$ cat src/rtl/stream_pkg.sv
// Shared definitions for the stream source and the handshake pipeline node benches.
package stream_pkg;

    localparam int DEF_WIDTH = 32;
    localparam int DEF_CNT_W = 16;

    typedef enum logic [1:0] {
        IDLE = 2'd0,
        RUN  = 2'd1,
        DONE = 2'd2
    } state_t;

endpackage

$ cat src/rtl/stream_source.sv
// Valid/ready producer: emits start, start+step, ... for a one-shot command,
// holds each beat under backpressure and pulses done_out once the burst is finished.
module stream_source
    import stream_pkg::*;
#(
    parameter int WIDTH = DEF_WIDTH,
    parameter int CNT_W = DEF_CNT_W
) (
    input  logic             clk,
    input  logic             rst,
    input  logic             cmd_valid_in,
    output logic             cmd_ready_out,
    input  logic [WIDTH-1:0] cmd_start_in,
    input  logic [WIDTH-1:0] cmd_step_in,
    input  logic [CNT_W-1:0] cmd_count_in,
    output logic [WIDTH-1:0] data_out,
    output logic             dn_valid_out,
    input  logic             dn_ready_in,
    output logic             last_out,
    output logic             busy_out,
    output logic             done_out
);

    state_t           state;
    state_t           state_nx;
    logic [WIDTH-1:0] step;
    logic [CNT_W-1:0] remaining;
    logic             cmd_fire;
    logic             dn_fire;
    logic             final_beat;

    assign cmd_fire   = cmd_valid_in & cmd_ready_out;
    assign dn_fire    = dn_valid_out & dn_ready_in;
    assign final_beat = (remaining == CNT_W'(1));

    always_ff @(posedge clk or posedge rst) begin
        if (rst) begin
            state <= IDLE;
        end else begin
            state <= state_nx;
        end
    end

    always_comb begin
        state_nx = state;
        case (state)
            IDLE: begin
                if (cmd_fire) begin
                    state_nx = (cmd_count_in == '0) ? DONE : RUN;
                end
            end
            RUN: begin
                if (dn_fire && final_beat) begin
                    state_nx = DONE;
                end
            end
            DONE:    state_nx = IDLE;
            default: state_nx = IDLE;
        endcase
    end

    // Every output decodes registered state only, so nothing is combinational from the inputs.
    always_comb begin
        cmd_ready_out = 1'b0;
        dn_valid_out  = 1'b0;
        last_out      = 1'b0;
        done_out      = 1'b0;
        busy_out      = 1'b1;
        case (state)
            IDLE: begin
                cmd_ready_out = 1'b1;
                busy_out      = 1'b0;
            end
            RUN: begin
                dn_valid_out = 1'b1;
                last_out     = final_beat;
            end
            DONE: begin
                done_out = 1'b1;
            end
            default: begin
                busy_out = 1'b1;
            end
        endcase
    end

    always_ff @(posedge clk or posedge rst) begin
        if (rst) begin
            data_out  <= '0;
            step      <= '0;
            remaining <= '0;
        end else if (cmd_fire) begin
            data_out  <= cmd_start_in;
            step      <= cmd_step_in;
            remaining <= cmd_count_in;
        end else if (dn_fire) begin
            remaining <= remaining - CNT_W'(1);
            // The final beat stays on data_out; only intermediate beats advance.
            if (!final_beat) begin
                data_out <= data_out + step;
            end
        end
    end

endmodule
$ cat config.mk
export PLATFORM = asap7
export DESIGN_NAME = stream_source
export DESIGN_NICKNAME = d
export VERILOG_FILES = /design/src/rtl/stream_pkg.sv /design/src/rtl/stream_source.sv
export SDC_FILE = /design/constraint.sdc
export NUM_CORES = 1
export LEC_CHECK = 0
export ABC_AREA = 1
export ABC_CLOCK_PERIOD_IN_PS = 364
export BUFFER_PORTS_ARGS = -buffer_cell BUFx3_ASAP7_75t_R
export CAP_MARGIN = 20
export CORE_ASPECT_RATIO = 1.4
export CORE_MARGIN = 0.75
export CORE_UTILIZATION = 59
export CORNER = TC
export CTS_CLUSTER_SIZE = 24
export DETAILED_ROUTE_END_ITERATION = 10
export GPL_TIMING_DRIVEN = 0
export PLACE_DENSITY = 0.9
export SLEW_MARGIN = 25
export SYNTH_ARGS = -nofsm -noshare
export SYNTH_HDL_FRONTEND = slang
export SYNTH_SLANG_ARGS = --single-unit
export TNS_END_PERCENT = 5
$ cat constraint.sdc
# times in ps, capacitances in fF
create_clock -name clk -period 364 [get_ports clk]
set_clock_uncertainty 15 [all_clocks]
set_input_delay 72.8 -clock clk [delete_from_list [all_inputs] [get_ports clk]]
set_output_delay 72.8 -clock clk [all_outputs]
set_load 10 [all_outputs]
**Word-level counts from Yosys, hierarchy flattened**

Index checks and enable logic that the tools add are counted.

- Add/subtract/negate cells: 2
- Multipliers: 0
- Divide/modulo/power cells: 0
- Order comparisons: 0
- Equality and inequality tests: 6
- Shift operators: 0
- Muxes and demuxes: 14
- Bitwise operators: 2
- Reduce and logical (&&, ||, !) cells: 6

Operators with widths:

| cell | number |
|---|---|
| $mux 32 | 3 |
| $add 32x32->32 | 1 |
| $mux 16 | 2 |
| $eq 16x1->1 const B | 1 |
| $logic_not 16->1 | 1 |
| $sub 16x1->16 const B | 1 |
| $mux 2 | 3 |
| $ne 2x2->1 const B | 3 |
| $mux 1 | 5 |
| $pmux 2 s2 | 1 |
| $reduce_and 2->1 | 2 |
| $and 1x1->1 | 2 |
| $eq 2x1->1 const B | 1 |
| $eq 2x2->1 const B | 1 |
| $logic_not 2->1 | 1 |
| $reduce_bool 2->1 | 1 |
| $logic_and 1x1->1 | 1 |

- Register bits: 82
- Bits in latches: 0
- Bits in writable memories: 0
- Bits in read-only memories: 0
- Bits of input ports: 84
- Output and inout bits: 37
- Logic and storage cells: 34
- Memories: 0

**Logic depth before layout (Yosys ltp)**

Gate-level depths: netlist of run 1.

- Depth after elaboration: 6
- Gate-level depth with buffers: 12
- Mapped depth without buffers: 12

**Least setup slack after synthesis of run 1**

Ideal clock, no wire load.

- Path type: reg-to-reg
- Start point: reg data_out[1]
- End point: reg data_out[18]
- Setup time: 23.1 ps
- Data arrival time: 349.1 ps
- Data required time: 325.9 ps
- Slack: -23.2 ps
- Cell stages (with the launch flop): 12
- Buffers on the path: 0
- Period minus slack after synthesis: 387.2 ps
- Path through: DFFASRHQNx1 INVx1 FAx1 INVx1 NAND2x2 NOR2x1 OAI21x1 OAI21x1 AOI21x1 XOR2x1 NOR2x1 OAI21x1

- Word-level cells in the longest chain between the ends: 4

Ends and longest elaborated chain:

| item | line | source |
|---|---|---|
| start, declared | stream_source.sv:16 | `output logic [WIDTH-1:0] data_out,` |
| start signal, assigned | stream_source.sv:93 | `data_out <= cmd_start_in;` |
| start signal, assigned | stream_source.sv:100 | `data_out <= data_out + step;` |
| $add 32x32->32 | stream_source.sv:100 |  |
| $mux 32 | stream_source.sv:99 | `if (!final_beat) begin` |
| $mux 32 | stream_source.sv:96 | `end else if (dn_fire) begin` |
| $mux 32 | stream_source.sv:92 | `end else if (cmd_fire) begin` |

No other way between the ends. The select of a mux whose other input is x is not followed.
A chain may end at the register's enable or synchronous reset.

**Worst setup path in the final report of run 1**

- Start point: reg remaining[8]
- End point: out last_out

- Word-level cells in the longest chain between the ends: 2

Ends and longest elaborated chain:

| item | line | source |
|---|---|---|
| start, declared | stream_source.sv:27 | `logic [CNT_W-1:0] remaining;` |
| start signal, assigned | stream_source.sv:95 | `remaining <= cmd_count_in;` |
| start signal, assigned | stream_source.sv:97 | `remaining <= remaining - CNT_W'(1);` |
| $eq 16x1->1 | stream_source.sv:34 | `assign final_beat = (remaining == CNT_W'(1));` |
| $mux 1 | stream_source.sv:69 | `case (state)` |
| end, declared | stream_source.sv:19 | `output logic last_out,` |

No other way between the ends.

==> impl_summary.md, run 1 <==
Outcome
The flow ran to the end, but the final reports show violations. The final reports fail on negative setup slack.

Hold path
The worst hold-check path type is input port to register. The worst hold path begins at cmd_step_in[5]. The end of the worst hold path is step[5].

The worst hold path was traced through 2 stages.

Critical path
In this run the critical register-to-register path is launched from data_out[0]. The critical path goes through NAND2x2 -> NOR2x1 -> AND5x2 -> AND3x1 -> BUFx6f. The number of cells on the worst reg-to-reg path is 11. STA classifies the critical path endpoint as a primary output.

The count of buffering cells on the critical path with inverters included is 1. The data required time of the worst path is 276 ps. STA classifies the critical path startpoint as a register. The slack of the worst reg-to-reg path is 10 ps.

The data arrival time of the critical path is 277 ps. The standard cell with the maximum stage delay on the critical path is DFFASRHQNx1. The kind of cell with the highest combined delay on the critical path is simple AND/OR/NAND/NOR gates.

The endpoint of the lowest-slack register-to-register path is data_out[18]. Along the worst path, the maximum fanout reaches 3. The worst setup path category is register to primary output. In this design, the stage delay of the slowest critical-path cell is around 73 ps.

Finish
The final layout contains 1233 nets. In the final layout, the multi-input gates occupy around 73 µm². Summing all flip-flop and latch instances after layout gives around 31 µm². The number of antenna repair diodes is 0. Counting the fill cells in the layout gives 989. From synthesis to final layout, the design area changed by 18.8%. With fillers left out, the area of the finished cells amounts to approximately 140 µm². The fraction of final layout cells sized beyond drive strength 1 is 28.8%.

Cells fill around 70% of the core in the end. The number of cells in the finished layout apart from fillers is 1273.

Routing
After detailed routing, the total wire length is 2.55 mm. The routed layout has between 8000 and 9000 vias. The post-route antenna net violation count is 0. The mean number of vias per cell is 6.93.

Dividing the detail-routed wire length by the instance count gives 2.00 µm. The detailed-routing iteration count for the pre-antenna-repair pass is 4. For this block, the initial DRC count from the detailed router was 144. The post-detailed-route DRC marker count is 0.

Clock tree
The number of CTS-inserted buffers is 9. The clock latency reported for the late side of the worst-skew pair is 69 ps. The clock input transition at the sequential cells of the worst setup and hold paths is 31 ps. The tree built by TritonCTS fans out to 82 sinks.

The CTS tree is done. The longest clock path from root to sink contains 2 buffers. The root cell of the clock tree is BUFx4. In this run the number of H-tree levels came out at 3.

STA
The count of final max-slew check failures came to 0. At the pin with the least slew margin, the transition time is 98.7 ps. The share of the clock period used by the worst path after layout is 100%. Setup repair after global routing could not meet its margin everywhere. The final-report setup violation count is 1. The maximum clock frequency is 2.74 GHz.

The slack of the critical path is -0.633 ps. Subtracting the final worst setup slack from the clock period gives 365 ps. The hold violation total from the final report was 0. The relative slew slack is 69.2%.

Floorplanning
The area of the die is 238 µm². The boundary pin count is about 120. The total area inside the core boundary comes to approximately 190 µm². The effective utilization at floorplan is 60.0%. The overall die height is 17.9 µm.

The floorplan has 60 rows. The floorplan die width is 13.2 µm.

Synthesis
By area, the combinational part of the netlist is dominated by simple AND/OR/NAND/NOR gates. The share of the Yosys chip area taken by registers is 27.3%. The proportion of netlist area held by the largest area contributor is 27.3%. The adder and majority cell fraction of the synthesized area is 0.294%. Dividing the synthesized area by the synthesized cell count gives 0.124 µm². Summing the areas of all and, or, nand and nor instances in the mapped netlist gives 27.7% of the synthesized area. The number of instances in the synthesized netlist is 921. The post-synthesis instance area is 114 µm². The most used flip-flop cell after synthesis is DFFASRHQNx1.

In this run, distinct cell masters in the synthesized netlist total 40. The biggest area contributor in the post-synthesis netlist is DFFASRHQNx1. Summing the areas of all xor and xnor instances in the mapped netlist gives 8.40% of the synthesized area. Ranked by total cell area, the synthesized netlist is headed by DFFASRHQNx1 27%, NOR2x1 11%, OAI21x1 9.5%. For this run, the number of Yosys warnings is 1.

Summing the areas of all compound-gate instances in the mapped netlist gives 27.6% of the synthesized area. The async set-or-reset flop fraction in the synthesized netlist is 100%. In this run, synthesis produced a sequential element count of 82.

Place
After detailed placement, the total cell area comes to between 100 and 150 µm². Routability-driven placement finished with a final weighted congestion of 0.610. OpenSTA, run right after detailed placement, puts the worst setup slack at -12.1 ps. Once placement completed, the tool counted placed cells totaling 1244. The sum of net half-perimeters after detailed placement is 2.10 mm.

Port buffering added 120 buffers.

Global route
The via count of the first global-routing pass is approximately 8500. For this run, the total global-route usage over all layers was measured as a little over an eighth. The largest net degree at the start of global routing is 29. The total overflow reported by the global router is 0. The first global-routing pass estimated about 4.0 mm of wire.

Flow run
Max-cap violations in this run came to 0.
## repair_timing
| item | in CTS | in global routing |
|---|---|---|
| setup endpoints to repair | 4 | 3 |
| resized for setup | 2 | 2 |
| setup buffers | 9 | 3 |
| hold buffers | 0 | 1 |
| cloned | 0 | 0 |
| pin swaps | 1 | 1 |
| hold endpoints to repair | 0 | 4 |
## worst max path at each step
stage | startpoint | endpoint | depth (start not counted)
global route | remaining[9] | last_out | 5
CTS | remaining[9] | last_out | 5
floorplan | data_out[1] | data_out[18] | 11
global placement | rst | data_out[25] | 2
finish | remaining[8] | last_out | 5
detailed placement | step[1] | data_out[18] | 11
## layout by cell type (no fill, tap or decap), types with 6 or more instances in the layout
cell / instances
AOI21x1: 87
BUFx6f: 9
XNOR2x2: 24
BUFx4: 9
NAND2x2: 9
AO21x1: 45
NAND2x1: 79
XOR2x2: 28
AND2x2: 23
INVx1: 124
OAI22x1: 7
DFFASRHQNx1: 82
OR3x1: 19
OR4x1: 9
NAND3x1: 13
TIEHIx1: 82
AOI211x1: 10
AND3x1: 6
OA21x2: 23
OR2x2: 6
INVx2: 10
NOR2x2: 16
BUFx3: 140
NOR2x1: 145
OAI21x1: 93
BUFx2: 17
## kinds of logic after synthesis
group | after synthesis
simple gates | 330
xor+xnor | 59
compound gates | 275
buf+inv | 172
flops | 82
fa+ha+maj | 2
other cells | 1
## routing by layer
metal,global-route usage (%),wire length [µm],up-vias
M7,0,3,-
M6,0,0,2
M5,3.95,102,2
M4,2.39,244,116
M3,31.3,1420,558
M2,26.6,782,4813
M1,-,-,3325
## Yosys cell counts (all sizes together), types with 4 or more instances
library cell  instances
OR2                   6
AOI211               10
OAI21                93
OA21                 23
NOR2                161
BUF                  36
AND2                 23
AOI22                 4
XNOR2                27
OR4                   9
AND3                  6
AOI21                87
AO21                 45
INV                 136
OR3                  19
OAI22                 7
XOR2                 32
NAND3                13
DFFASRHQN            82
NAND2                88
## registers in the layout (all words and copies together) (netlist names)
signal	cells
data_out	32
step	32
remaining	16
state	2
## through the flow
step	hold WS (ps)	setup TNS (ps)
6_report	2.88	-0.633
5_1_grt	0.0390	-8.94
4_1_cts	1.17	0
3_5_place_dp	48.2	-18.0
3_3_place_gp	46.3	-822
2_1_floorplan	44.1	0
## final cells by class
class                   count  share of cell area (%)
tie cells                  82                    2.65
plain buffers              36                    2.81
repair buffers            135                    9.11
inverters                 136                    4.55
multi-input cells         666                    54.0
clock buffers              12                    1.01
well taps                 120                    2.59
clock inverters             4                   0.302
flip-flops and latches     82                    23.0
Power of run 1 is not shown: default switching activity piles up to over one toggle a cycle in this logic, so the estimate is an artifact.
==> run 2, diff against run 1 <==
--- a/config.mk
+++ b/config.mk
@@ -7,16 +7,17 @@
 export LEC_CHECK = 0
 export ABC_AREA = 1
 export ABC_CLOCK_PERIOD_IN_PS = 364
-export BUFFER_PORTS_ARGS = -buffer_cell BUFx3_ASAP7_75t_R
 export CAP_MARGIN = 20
 export CORE_ASPECT_RATIO = 1.4
 export CORE_MARGIN = 0.75
-export CORE_UTILIZATION = 59
+export CORE_UTILIZATION = 60
 export CORNER = TC
-export CTS_CLUSTER_SIZE = 24
+export CTS_CLUSTER_SIZE = 30
 export DETAILED_ROUTE_END_ITERATION = 10
+export DONT_BUFFER_PORTS = 1
 export GPL_TIMING_DRIVEN = 0
-export PLACE_DENSITY = 0.9
+export PLACE_DENSITY = 0.85
+export REMOVE_ABC_BUFFERS = 1
 export SLEW_MARGIN = 25
 export SYNTH_ARGS = -nofsm -noshare
 export SYNTH_HDL_FRONTEND = slang
==> impl_summary.md, run 2 (synthesis gave the netlist of run 1 again) <==
Clock tree
The clock sink total was 82 (unchanged). The clock latency reported for the late side of the worst-skew pair came to 68 ps (about the same). The tree is rooted in a BUFx4. The CTS tree is done.

The H-tree depth is 3 (unchanged). The maximum buffer depth of the clock tree is 2 (unchanged). The number of CTS-inserted buffers is 9 (unchanged).

The clock input transition at the sequential cells of the worst setup and hold paths is 29 ps (-2 ps).

Place
The routability congestion estimate from global placement was 0.594 (-2.7%). The post-placement setup slack is -61.6 ps (-49.4 ps). The number of buffers inserted by port buffering is 0 (-100%). The sum of net half-perimeters after detailed placement came to 1.84 mm (-13%).

Flow run
The number of maximum-capacitance violations is 0 (unchanged).

Critical path
In this run the critical register-to-register path is launched from data_out[1]. STA classifies the critical path startpoint as a register. The termination of the worst setup path is data_out[18]. Tracing the worst setup path back leads to its startpoint at data_out[1]. The endpoint of the lowest-slack register-to-register path is data_out[18]. The worst setup path is captured at a register. The length in cells of the worst reg-to-reg path is 11 (unchanged). The data arrival time of the critical path is 393 ps (+116 ps). The data required time of the worst path was 398 ps (+122 ps). The biggest fanout along the worst timing path is 3 (unchanged). The worst setup path category is register to register. The slack of the worst reg-to-reg path is 5 ps (-5 ps).

Finish
The layout overhead on the synthesized area is 13.8%. In the layout the commonest cells are 144 x NOR2x1, 123 x INVx1, 93 x OAI21x1. The number of filler instances in the final layout is 1024 (+3.5%). The number of antenna repair diodes is 0 (unchanged).

The fraction of final layout cells sized beyond drive strength 1 came to 24.9% (-3.9 points). The number of nets in the final layout was 1170 (-5.1%). The largest registers in the layout are data_out x32, step x32, remaining x16.

The most common library cell in the layout ignoring fill and taps is NOR2x1.

Routing
The detailed-routing iteration count for the pre-antenna-repair pass is 4 (unchanged). The vias after detailed routing was 8269 (-6.2%). The detail-routed net length per standard cell was 1.94 µm (-2.9%). The post-route antenna net violation count is 0 (unchanged). The post-detailed-route DRC marker count is 0 (unchanged). The mean number of vias per cell is 6.83 (-1.3%). The number of DRC violations after detailed-routing iteration 0 is 138 (-4.2%). The wire length after detailed routing is 2.35 mm (-7.7%).

STA
The count of final max-slew check failures is 0 (unchanged). The minimum clock period after layout is 359 ps (-5.72 ps). Setup repair after global routing could not meet its margin everywhere. The final-report setup violation count came to 0 (-1). The final sum of negative setup slack is 0 ps (+0.633 ps). The share of the clock period used by the worst path after layout is 98.6% (-1.6 points).

The relative slew slack came to 64.7% (-4.4 points). The hold violation total from the final report was 0 (unchanged). The slack of the critical path was 5.09 ps (+5.72 ps). The slew of the pin with the lowest slew margin is 113 ps (+14.2 ps). The maximum clock frequency is 2.79 GHz (+1.6%).

Hold path
The path class of the tightest hold or removal check is input port to register.

Global route
The aggregate global-route resource usage came to 12.4% (-0.93 points). The wire length of the first global-routing pass was 3.78 mm (-6.5%). The via count of the first global-routing pass is 8032 (-5.6%). The largest net degree at the start of global routing came to 35 (+21%). The total overflow reported by the global router is 0 (unchanged).

Floorplanning
The core area was 188 µm² (-0.92%). The floorplan die width came to 13.1 µm (-0.75%). The overall die height is 17.8 µm (-0.77%). The area of the die is 234 µm² (-1.5%). The row count is 60 (unchanged). The effective utilization at floorplan is 60.5% (+0.56 points). The boundary pin count is 121 (unchanged).

Outcome
The flow ran to the end, and the final reports show no timing, DRC or antenna violations.
## run 2: changes by cell type in the layout (fill, tap and decap cells not counted), moves of 2 or more
cell / previous run / this run
BUFx3: 140 / 19
BUFx2: 17 / 70
BUFx6f: 9 / 14
INVx3: 2 / 5
BUFx12f: 2 / 0
BUFx4f: 2 / 0
INVx2: 10 / 8
## run 2: final cells by class
type                       instances  area [µm²]  area share [%]
timing repair inverter             1      0.0875          0.0675
inverter                         136        6.50            5.02
tie                               82        3.59            2.77
sequential                        82        31.1            24.0
tap                              120        3.50            2.70
multi-input combinational        667        73.2            56.4
clock buffer                      11        1.17           0.900
timing repair buffer             106        9.87            7.62
clock inverter                     5       0.656           0.506
## run 2: timing repair
item / 4_1_cts / 5_1_grt
hold buffers: 67 / 2
setup buffers: 8 / 13
pin swaps: 2 / 9
endpoints found under the setup margin: 33 / 19
gates resized for setup: 11 / 4
hold endpoints to repair: 79 / 2
cloned: 2 / 1
## run 2: per-layer routing
layer / global-route usage, % / routed length [µm]
M7: 0 / 0
M6: 0 / 0
M5: 3.06 / 66
M4: 2.96 / 204
M3: 29.3 / 1330
M2: 24.4 / 749
## run 2: worst max-delay path: stages, from the launching register on
cell and delay (ps):
DFFASRHQNx1 71, INVx3 29, FAx1 30, INVx1 29
NAND2x2 20, NOR2x1 14, OAI21x1 28, OAI21x1 28
AOI21x1 21, XOR2x1 26, NOR2x1 14, OAI21x1 13
## run 2: worst min-delay path by stage
| stage | to | cells past startpoint | start | slack [ps] |
|---|---|---|---|---|
| 3_5_place_dp | remaining[11] | 1 | remaining[11] | 46 |
| 6_report | data_out[20] | 4 | cmd_start_in[20] | 3 |
| 5_1_grt | remaining[5] | 3 | cmd_count_in[5] | 0.07 |
| 3_3_place_gp | remaining[9] | 1 | remaining[9] | 46 |
| 4_1_cts | remaining[1] | 1 | cmd_count_in[1] | 1 |
| 2_1_floorplan | remaining[11] | 1 | remaining[11] | 44 |
## run 2: stage by stage
| stage | utilization [%] | hold slack (ps) | cell area [µm²] | cells |
|---|---|---|---|---|
| after floorplan | - | 44.1 | 114 | 966 |
| after global placement | 62.3 | 46.2 | 117 | 1086 |
| after detailed placement | 63.8 | 45.9 | 120 | 1102 |
| after CTS | 68.0 | 1.24 | 128 | 1195 |
| after global routing | 68.9 | 0.0744 | 130 | 1210 |
| final | 68.9 | 3.46 | 130 | 1210 |
Power of run 2 is left out for the same reason.
